File: config.mk
export PLATFORM = ihp-sg13g2
export DESIGN_NAME = leve2_fetch
export DESIGN_NICKNAME = d
export VERILOG_FILES = /design/src/rtl/leve_pkg.sv /design/src/rtl/leve2_fifo.sv /design/src/rtl/leve2_fetch.sv
export SDC_FILE = /design/constraint.sdc
export NUM_CORES = 1
export LEC_CHECK = 0
export BUFFER_PORTS_ARGS = -buffer_cell sg13g2_buf_4
export CORE_MARGIN = 20
export CORE_UTILIZATION = 55
export DETAILED_ROUTE_END_ITERATION = 10
export HOLD_SLACK_MARGIN = 0.02
export MAX_ROUTING_LAYER = Metal4
export PLACE_DENSITY = 0.83
export SYNTH_ARGS = -nofsm -noshare
export SYNTH_HDL_FRONTEND = slang
export SYNTH_SLANG_ARGS = --single-unit
File: constraint.sdc
create_clock -name CLK -period 2 [get_ports CLK]
set_clock_uncertainty 0.1 [all_clocks]
set_input_delay 0.4 -clock CLK [delete_from_list [all_inputs] [get_ports CLK]]
set_output_delay 0.4 -clock CLK [all_outputs]
set_load 0.05 [all_outputs]
File: src/rtl/leve_pkg.sv
// Shared types and constants for the leve2 instruction fetch unit.
// LEVE_IF_FAULT_EN adds a per-entry AXI fault bit to fetch_entry_t.
package leve_pkg;

    localparam int XLEN               = 32;
    localparam int LEVE_DEPTH_DEFAULT = 4;

    localparam logic [XLEN-1:0] PC_STEP = XLEN'(4);

    typedef struct packed {
        logic [XLEN-1:0] pc;
        logic [31:0]     instr;
`ifdef LEVE_IF_FAULT_EN
        logic            fault;
`endif
    } fetch_entry_t;

endpackage

File: src/rtl/leve2_fifo.sv
// Synchronous instruction buffer with flush; storage resets to zero so the
// head entry reads as zero under reset.
module leve2_fifo
    import leve_pkg::*;
#(
    parameter  int DEPTH = LEVE_DEPTH_DEFAULT,
    localparam int AW    = $clog2(DEPTH),
    localparam int CW    = AW + 1
) (
    input  logic         clk_i,
    input  logic         rst_n_i,
    input  logic         push_i,
    input  fetch_entry_t wdata_i,
    input  logic         pop_i,
    input  logic         flush_i,
    output fetch_entry_t head_o,
    output logic [CW-1:0] count_o
);

    fetch_entry_t    mem_q [DEPTH];
    logic [AW-1:0]   wr_q;
    logic [AW-1:0]   rd_q;
    logic [CW-1:0]   cnt_q;
    logic            do_push_s;
    logic            do_pop_s;

    assign do_push_s = push_i & (cnt_q != CW'(DEPTH));
    assign do_pop_s  = pop_i & (cnt_q != {CW{1'b0}});

    // Pointer, count and storage update; flush wins over push and pop.
    always_ff @(posedge clk_i or negedge rst_n_i) begin
        if (!rst_n_i) begin
            wr_q  <= {AW{1'b0}};
            rd_q  <= {AW{1'b0}};
            cnt_q <= {CW{1'b0}};
            for (int i = 0; i < DEPTH; i++) begin
                mem_q[i] <= '0;
            end
        end else if (flush_i) begin
            wr_q  <= {AW{1'b0}};
            rd_q  <= {AW{1'b0}};
            cnt_q <= {CW{1'b0}};
        end else begin
            if (do_push_s) begin
                mem_q[wr_q] <= wdata_i;
                wr_q        <= wr_q + AW'(1);
            end
            if (do_pop_s) begin
                rd_q <= rd_q + AW'(1);
            end
            cnt_q <= cnt_q + CW'(do_push_s) - CW'(do_pop_s);
        end
    end

    assign head_o  = mem_q[rd_q];
    assign count_o = cnt_q;

endmodule

File: src/rtl/leve2_fetch.sv
// Instruction fetch unit: credit-limited AXI read initiator feeding a flushable
// instruction buffer. LEVE_IF_FAULT_EN adds the OFAULT port and fault storage.
module leve2_fetch
    import leve_pkg::*;
#(
    parameter int              DEPTH    = LEVE_DEPTH_DEFAULT,
    parameter logic [XLEN-1:0] RESET_PC = '0
) (
    input  logic            CLK,
    input  logic            RSTn,
    input  logic            IPC_WE,
    input  logic [XLEN-1:0] INEXT_PC,
    output logic            OVALID,
    input  logic            OREADY,
    output logic [XLEN-1:0] OPC,
    output logic [31:0]     OINSTR,
`ifdef LEVE_IF_FAULT_EN
    output logic            OFAULT,
`endif
    output logic            RII_ARVALID,
    input  logic            RII_ARREADY,
    output logic [XLEN-1:0] RII_ARADDR,
    input  logic            RII_RVALID,
    output logic            RII_RREADY,
    input  logic [31:0]     RII_RDATA,
    input  logic [1:0]      RII_RRESP
);

    localparam int AW = $clog2(DEPTH);
    localparam int CW = AW + 1;

    logic [CW-1:0]   out_q, out_d;
    logic [CW-1:0]   disc_q, disc_d;
    logic [CW-1:0]   occ_s, occ_d;
    logic [CW:0]     credit_s;
    logic [XLEN-1:0] fpc_q, fpc_d;
    logic [XLEN-1:0] rpc_q, rpc_d;
    logic [XLEN-1:0] araddr_q, araddr_d;
    logic            arv_q, arv_d;
    logic            stale_q, stale_d;
    logic            ar_hs_s, pend_s, r_hs_s, drop_s, push_s, pop_s;
    fetch_entry_t    wentry_s, head_s;

    assign ar_hs_s = arv_q & RII_ARREADY;
    assign pend_s  = arv_q & ~RII_ARREADY;
    assign r_hs_s  = RII_RVALID;
    assign drop_s  = r_hs_s & (disc_q != {CW{1'b0}});
    assign push_s  = r_hs_s & (disc_q == {CW{1'b0}}) & ~IPC_WE;
    assign pop_s   = OVALID & OREADY & ~IPC_WE;

    // Build the buffer entry from the R beat and the response PC.
    always_comb begin
        wentry_s       = '0;
        wentry_s.pc    = rpc_q;
        wentry_s.instr = RII_RDATA;
`ifdef LEVE_IF_FAULT_EN
        wentry_s.fault = RII_RRESP[1];
`endif
    end

`ifndef LEVE_IF_FAULT_EN
    logic unused_rresp_s;
    assign unused_rresp_s = ^RII_RRESP;
`endif

    // Next-state for counters, PCs and the AR channel. A pending AR caught by
    // a redirect is marked stale; its beat is discarded once it is accepted.
    always_comb begin
        out_d = out_q + CW'(ar_hs_s) - CW'(r_hs_s);
        if (IPC_WE) begin
            fpc_d   = INEXT_PC;
            rpc_d   = INEXT_PC;
            disc_d  = out_d;
            stale_d = pend_s;
            occ_d   = {CW{1'b0}};
        end else begin
            fpc_d   = (ar_hs_s & ~stale_q) ? (fpc_q + PC_STEP) : fpc_q;
            rpc_d   = push_s ? (rpc_q + PC_STEP) : rpc_q;
            disc_d  = disc_q - CW'(drop_s) + CW'(ar_hs_s & stale_q);
            stale_d = stale_q & pend_s;
            occ_d   = occ_s + CW'(push_s) - CW'(pop_s);
        end
        credit_s = {1'b0, occ_d} + {1'b0, out_d};
        arv_d    = pend_s | (credit_s < (CW+1)'(DEPTH));
        araddr_d = pend_s ? araddr_q : fpc_d;
    end

    // Fetch-side state registers.
    always_ff @(posedge CLK or negedge RSTn) begin
        if (!RSTn) begin
            out_q    <= {CW{1'b0}};
            disc_q   <= {CW{1'b0}};
            fpc_q    <= RESET_PC;
            rpc_q    <= RESET_PC;
            araddr_q <= RESET_PC;
            arv_q    <= 1'b0;
            stale_q  <= 1'b0;
        end else begin
            out_q    <= out_d;
            disc_q   <= disc_d;
            fpc_q    <= fpc_d;
            rpc_q    <= rpc_d;
            araddr_q <= araddr_d;
            arv_q    <= arv_d;
            stale_q  <= stale_d;
        end
    end

    leve2_fifo #(.DEPTH(DEPTH)) u_fifo (
        .clk_i   (CLK),
        .rst_n_i (RSTn),
        .push_i  (push_s),
        .wdata_i (wentry_s),
        .pop_i   (pop_s),
        .flush_i (IPC_WE),
        .head_o  (head_s),
        .count_o (occ_s)
    );

    assign OVALID      = (occ_s != {CW{1'b0}});
    assign OPC         = head_s.pc;
    assign OINSTR      = head_s.instr;
`ifdef LEVE_IF_FAULT_EN
    assign OFAULT      = head_s.fault;
`endif
    assign RII_ARVALID = arv_q;
    assign RII_ARADDR  = araddr_q;
    assign RII_RREADY  = 1'b1;

endmodule

==> flow_summary_export.csv, run 1 <==
group,metric,value,unit
yosys,yosys_warnings,1,
job,drv_cap,0,
place,placed_area,33800,µm²
cts,ctsRootBufferMaster,"buf_8",
yosys,ys.flop_type,"dfrbpq_1",
timing,rsz0062_at_grt,"false",
global_routing,gr-usage-metal2,22.4,%
yosys,yosysSeqAreaShare,58.8,%
timing,slew_headroom,84.0,%
cts,cts_tree,"built",
timing,holdWs,0.178,ns
place,gp_congestion,0.680,
drt,drc,0,
critical_path,critPathKind,"flop to output pin",
worst_hold_path,worstHoldStart,"IPC_WE",
floorplan,die_h,276,µm
final_layout,finalNetCount,1606,
critical_path,cp-start-kind,"flop",
timing,hold_viol_final,0,
global_routing,grt_pass1_wl,85500,µm
drt,drt-vias-per-instance,6.87,
drt,wl_per_cell,36.1,µm
critical_path,setup.worst_path.end_class,"output pin",
critical_path,cp.required,1.50,ns
cts,cts_sinks,367,
drt,drt_iter0_markers,489,
floorplan,die_w,276,µm
timing,totalNegativeSetupSlack,0,ns
cts,numCtsBuffers,55,
final_layout,drive_gt1_share,18.4,%
critical_path,r2r_cells,6,
floorplan,initial_core_util,56.3,%
worst_hold_path,min_path_type,"primary input to flop",
critical_path,crit_arrival,1.37,ns
worst_hold_path,hold-path-endpoint,"rpc_q[10]$_DFFE_PN0P_",
cts,clk_pin_slew_worst_paths,0.03,ns
drt,wl,55300,µm
floorplan,core_area,54200,µm²
drt,via_count,10600,
timing,worst_slew_pin_slew,0.401,ns
worst_hold_path,hold_depth,3,
timing,drv_fanout,0,
global_routing,overflow,0,
cts,clock_path_buffers,3,
outcome,status,"completed",
timing,finalCritPeriodShare,93.7,%
global_routing,grt_most_used_layer,"Metal2",
global_routing,antenna_found_initial,0,
yosys,synth_fp_nets,1295,
power_and_ir_drop,power_density,661,nW/µm²
timing,slew_violations,0,
global_routing,grt_pass1_vias,11600,
yosys,synth-seq-cells,367,
final_layout,antenna_cells,0,
critical_path,r2r_start,"fpc_q[11]$_DFF_PN0_",
global_routing,grt_util_metal3,15.8,%
global_routing,grtUsagemetal4,0.118,%
floorplan,die-area,76000,µm²
global_routing,track_usage,13.0,%
critical_path,worst-path-max-fanout,8,
cts,insertion_delay,0.32,ns
place,place.detailed.hpwl,42200,µm
critical_path,ff2ff_setup_slack,0.21,ns
final_layout,final_area,36200,µm²
final_layout,final_core_util,66.8,%
power_and_ir_drop,ir_worst_vdd,8.40,mV
yosys,postSynthCellCount,1223,
final_layout,layoutNonFillerInstCount,1535,
timing,fin_crit,1.87,ns
yosys,synth.distinct_cells,31,
drt,ant_nets,0,
critical_path,r2r-end,"RII_ARADDR[31]$_DFFE_PN0N_",
yosys,postSynthAreaPerCell,25.0,µm²
power_and_ir_drop,p_leak,1450,nW
floorplan,pin_count,171,
place,placedCellCount,1477,
cts,htree_levels,3,
floorplan,num_rows,61,
yosys,syn_area,30600,µm²
place,numPortBuffers,167,
global_routing,grt_max_degree,9,
floorplan,n_tap_cell,0,
timing,max_clock_freq,0.534,GHz
timing,finalSetupViolCount,0,
drt,drt_pass1_iterations,5,
final_layout,area_growth,18.5,%
cts,post_cts.repair.setup_buffers,0,
[final cells by class]
type | instances | area (µm²)
flip-flops and latches | 367 | 18000
clock inverters | 1 | 5.44
tie cells | 1 | 7.26
repair buffers | 360 | 4110
inverters | 23 | 125
clock buffers | 57 | 2390
multi-input cells | 726 | 11600
fillers | 2217 | 18000
[cell usage after synthesis (3+ instances only)]
cell type    n  share of area (%)
buf_4        4               0.19
xnor2_1     29                1.4
or2_1        4               0.12
dfrbpq_1   367                 59
or3_1        3               0.12
nand2b_1     6               0.18
a21o_1       6               0.25
o21ai_1     29               0.86
nor3_1      20               0.59
nand4_1     16               0.57
or4_1        4               0.19
a221oi_1    10               0.47
a21oi_1     46                1.4
nand2_1     50                1.2
inv_1       23               0.41
nor2_1      44                1.0
and3_1       5               0.21
and4_1       5               0.24
buf_1       69                1.6
mux4_1      65                8.1
mux2_1     299                 18
xor2_1      28                1.3
nor4_1      12               0.43
nor4_2       4               0.28
nor2b_1      7               0.21
nand3_1     20               0.59
buf_2       33               0.98
and2_1      11               0.33
[critical path: stages (launching register included)]
cell      delay, ns
dfrbpq_1       0.31
buf_2          0.23
buf_2          0.21
mux4_1         0.19
buf_4          0.12
[layout by cell type (no fill, tap or decap), drive strengths merged, types with 7 or more instances in the layout]
cell type,netlist,final
a21oi,46,46
nand4,16,16
a221oi,10,10
buf,106,417
inv,23,24
nor3,20,20
nand2,50,50
and2,11,11
nor2b,7,7
xor2,28,28
nor4,16,16
xnor2,29,29
dfrbpq,367,367
mux2,299,299
nor2,45,45
mux4,65,65
o21ai,29,29
nand3,20,20
[state kept, by name, indices dropped and copies added (netlist names)]
signal and cells:
out_q 3, disc_q 3, u_fifo.count_o 3, u_fifo.rd_q 2, fpc_q 32, rpc_q 32, u_fifo.mem_q 256, u_fifo.wr_q 2
RII_ARADDR 32, RII_ARVALID 1, stale_q 1
[cells by family (layout without fill, tap and decap cells)]
group                     after synthesis  count (layout)  synth area share [%]
AOI/OAI and AO/OA                      91              91                  2.95
xor gates and xnor gates               57              57                  2.71
buffers and inverters                 129             441                  3.22
DFF                                   367             367                  58.8
muxes                                 364             364                  25.9
other                                   1               1                0.0237
and+or+nand+nor                       214             214                  6.41
[where the power goes]
| group | internal (mW) | switching [mW] |
|---|---|---|
| clock network | 3.80 | 2.04 |
| registers | 12.1 | 0.675 |
| logic | 2.53 | 2.78 |
[worst max-delay path by stage]
stage	slack (ns)	end	cells after the start	from
6_report	0.13	OINSTR[21]	4	u_fifo.rd_q[1]$_DFFE_PN0P_
5_1_grt	0.01	OINSTR[21]	4	u_fifo.rd_q[1]$_DFFE_PN0P_
4_1_cts	0.01	OINSTR[19]	4	u_fifo.rd_q[0]$_DFFE_PN0P_
3_5_place_dp	-0.03	rpc_q[18]$_DFFE_PN0P_	8	RII_RVALID
3_3_place_gp	0.06	rpc_q[18]$_DFFE_PN0P_	8	RII_RVALID
2_1_floorplan	0.20	OINSTR[24]	4	u_fifo.rd_q[0]$_DFFE_PN0P_
[layer usage]
| layer | vias to the layer above | wire, µm |
|---|---|---|
| Metal5 | - | 0 |
| Metal4 | 0 | 850 |
| Metal3 | 152 | 25800 |
| Metal2 | 5000 | 28700 |
| Metal1 | 5398 | - |
[per-stage QoR]
step	setup WS, ns	power, mW
finish	0.126	23.9
global placement	0.0631	18.1
CTS	0.0146	24.0
floorplan	0.197	16.2
detailed placement	-0.0274	18.2
global route	0.00985	24.6
[repair_timing]
item                                    CTS  global route
hold buffers                              0             0
endpoints found under the setup margin    0            16
hold endpoints to repair                  0             0
gates resized for setup                   0             3
Power figures use the tool's default switching activity.
==> run 2, diff against run 1 <==
--- a/config.mk
+++ b/config.mk
@@ -5,7 +5,9 @@
 export SDC_FILE = /design/constraint.sdc
 export NUM_CORES = 1
 export LEC_CHECK = 0
+export ABC_AREA = 1
 export BUFFER_PORTS_ARGS = -buffer_cell sg13g2_buf_4
+export CORE_ASPECT_RATIO = 1.1
 export CORE_MARGIN = 20
 export CORE_UTILIZATION = 55
 export DETAILED_ROUTE_END_ITERATION = 10
==> run 2 against run 1 <==
Net effect: the run now ends with negative setup slack unresolved; critical path depth up 16; die area is 0.13% lower; maximum frequency is 21% lower; critical path type is now flop to flop; highest routed layer unchanged.
==> flow_summary_export.csv, run 2 <==
group,metric,value,unit
outcome,status,"finished, violations left",
outcome,violations,"negative setup slack",
floorplan,pin_count,171,
critical_path,worst-path-max-fanout,3,
critical_path,cp.buffers_inverters,2,
final_layout,area_growth,25.1,%
final_layout,antenna_cells,0,
drt,wl,66500,µm
final_layout,final_area,38200,µm²
cts,clk_pin_slew_worst_paths,0.03,ns
power_and_ir_drop,p_leak,1320,nW
global_routing,grt_pass1_wl,104000,µm
critical_path,cp.required,2.10,ns
yosys,netlist.area_leader.share,58.9,%
timing,finalSetupViolCount,30,
worst_hold_path,worstHoldStart,"IPC_WE",
yosys,synth.distinct_cells,26,
timing,worst_slew_pin_slew,0.262,ns
floorplan,num_rows,64,
critical_path,crit_chain,"nand3_1, nor4_2, buf_1, nand2_2, nor2_2, nand4_1, nor2_2, nand2_2, nor2_2, nand2_2, inv_4, nand3_1, nor2_2, nand2_2, nor2_2, nand3_1, nor2_2, nor2_2, nand2_1, nand2_1",
timing,slew_headroom,89.5,%
drt,ant_nets,0,
final_layout,layout_common_cells,"nand2_1 (411), dfrbpq_1 (362), buf_1 (290), o21ai_1 (261), a21oi_1 (211)",
yosys,synth_fp_nets,1926,
critical_path,slowest_stage,"dfrbpq_2",
final_layout,layoutNonFillerInstCount,2347,
timing,slew_violations,0,
place,numPortBuffers,167,
global_routing,grt_max_degree,9,
yosys,postSynthCellCount,1854,
cts,htree_levels,3,
critical_path,max_stage_delay,0.18,ns
place,placedCellCount,2215,
yosys,synth-seq-cells,367,
floorplan,n_tap_cell,0,
floorplan,die_h,287,µm
cts,ctsRootBufferMaster,"buf_8",
place,gp_congestion,0.665,
timing,totalNegativeSetupSlack,-4.11,ns
timing,max_clock_freq,0.422,GHz
timing,holdWs,0.163,ns
timing,hold_viol_final,0,
power_and_ir_drop,power_density,664,nW/µm²
drt,drt_iter0_markers,963,
timing,rsz0062_at_grt,"true",
yosys,synthTopCellsByArea,"dfrbpq_1 (59%), nand2_1 (10%), o21ai_1 (7.8%)",
floorplan,die_w,265,µm
timing,drv_fanout,0,
floorplan,core_area,54200,µm²
cts,postCtsHoldBufs,0,
cts,cts_tree,"built",
worst_hold_path,min_path_type,"primary input to flop",
place,preCtsSetupSlack,-0.329,ns
drt,drt_pass1_iterations,5,
global_routing,antenna_found_initial,0,
global_routing,grt_pass1_vias,15200,
global_routing,overflow,0,
timing,finalCritPeriodShare,118,%
timing,setup_slack,-0.367,ns
yosys,postSynthAreaPerCell,16.5,µm²
critical_path,crit_arrival,2.47,ns
floorplan,initial_core_util,56.3,%
drt,drc,0,
final_layout,layout_commonest_cell,"nand2_1",
critical_path,cp-start-kind,"flop",
cts,insertion_delay,0.32,ns
critical_path,critPathMostFrequentCell,"nor2_2",
cts,numCtsBuffers,55,
yosys,synth_most_common_cell,"nand2_1",
yosys,synth_top_area_cell,"dfrbpq_1",
final_layout,drive_gt1_share,16.5,%
critical_path,critPathKind,"flop to flop",
drt,drt-vias-per-instance,6.50,
power_and_ir_drop,ir_worst_vdd,10.7,mV
yosys,yosysSeqAreaShare,58.9,%
critical_path,startpoint,"rpc_q[3]$_DFFE_PN0P_",
yosys,yosys_warnings,1,
drt,wl_per_cell,28.3,µm
timing,fin_crit,2.37,ns
yosys,syn_area,30500,µm²
final_layout,final_core_util,70.4,%
critical_path,critical-path-top-delay-family,"simple AND/OR/NAND/NOR gates",
final_layout,finalNetCount,2418,
yosys,ys.flop_type,"dfrbpq_1",
drt,via_count,15300,
floorplan,die-area,75900,µm²
yosys,synthTopCellsByCount,"nand2_1 (421), dfrbpq_1 (367), o21ai_1 (261)",
final_layout,regMostFlops,"u_fifo.mem_q",
critical_path,r2r_start,"rpc_q[3]$_DFFE_PN0P_",
power_and_ir_drop,total_power,25.3,mW
final_layout,largest_reg_flops,256,
global_routing,track_usage,15.7,%
cts,clock_path_buffers,3,
cts,cts_sinks,367,
place,placed_area,34700,µm²
critical_path,setup.worst_path.end_class,"flop",
job,drv_cap,0,
final_layout,fill_cells,2288,
place,place.detailed.hpwl,48700,µm
[run 2: timing repair]
| action | in CTS | in global routing |
|---|---|---|
| setup buffers | 84 | 39 |
| pin swaps | 9 | 29 |
| resized for setup | 38 | 67 |
| endpoints found under the setup margin | 75 | 217 |
[run 2: worst reg2reg max path, stage by stage (launching register included)]
cell      delay (ns)
dfrbpq_2        0.18
nand3_1         0.15
nor4_2          0.16
buf_1           0.11
nand2_2         0.06
nor2_2          0.07
nand4_1         0.15
nor2_2          0.14
nand2_2         0.08
nor2_2          0.11
nand2_2         0.09
inv_4           0.03
nand3_1         0.10
nor2_2          0.10
nand2_2         0.07
nor2_2          0.09
nand3_1         0.17
nor2_2          0.13
nor2_2          0.06
nand2_1         0.05
nand2_1         0.04
[run 2: path summary, 6_finish.rpt]
| path | slack, ns | cells after the start | end |
|---|---|---|---|
| worst max-delay path | -0.37 | 20 | rpc_q[29]$_DFFE_PN0P_ |
| worst min-delay path | 0.16 | 2 | u_fifo.wr_q[1]$_DFFE_PN0P_ |
| worst max register to register | -0.37 | 20 | rpc_q[29]$_DFFE_PN0P_ |
| worst min register to register | 0.19 | 2 | u_fifo.mem_q[216]$_DFFE_PN0P_ |
| max in group asynchronous | 0.77 | 5 | rpc_q[9]$_DFFE_PN0P_ |
| min in group asynchronous | 0.23 | 1 | rpc_q[22]$_DFFE_PN0P_ |
[run 2: cell families after synthesis]
family                    count (synthesis)  share of synthesized area [%]
buffers and inverters                   244                           5.18
AOI/OAI and AO/OA                       571                           17.6
and+or+nand+nor                         622                           15.7
xor gates and xnor gates                 23                           1.09
other                                     1                         0.0238
DFF                                     367                           58.9
muxes                                    26                           1.55
[run 2: final cells by class]
type | count | area (µm²) | area share, %
clock buffers | 57 | 2390 | 6.26
inverters | 117 | 655 | 1.72
tie cells | 1 | 7.26 | 0.0190
flip-flops and latches | 367 | 18000 | 47.1
clock inverters | 1 | 5.44 | 0.0143
multi-input cells | 1242 | 11100 | 29.0
repair buffers | 562 | 6040 | 15.8
[run 2: power breakdown]
part           total (mW)  switching (mW)  internal [mW]
Sequential           12.7           0.605           12.1
Combinational        6.71            4.25           2.45
Clock                5.90            2.10           3.80
[run 2: per-layer routing]
layer   global-route usage, %  part of all wire, %  wire [µm]  up-vias
Metal5                      -                    0          0        -
Metal2                   29.2                   52      34500     7176
Metal1                      -                    -          -     7516
Metal3                   17.1                   43      28800      559
Metal4                  0.373                  4.8       3190        0
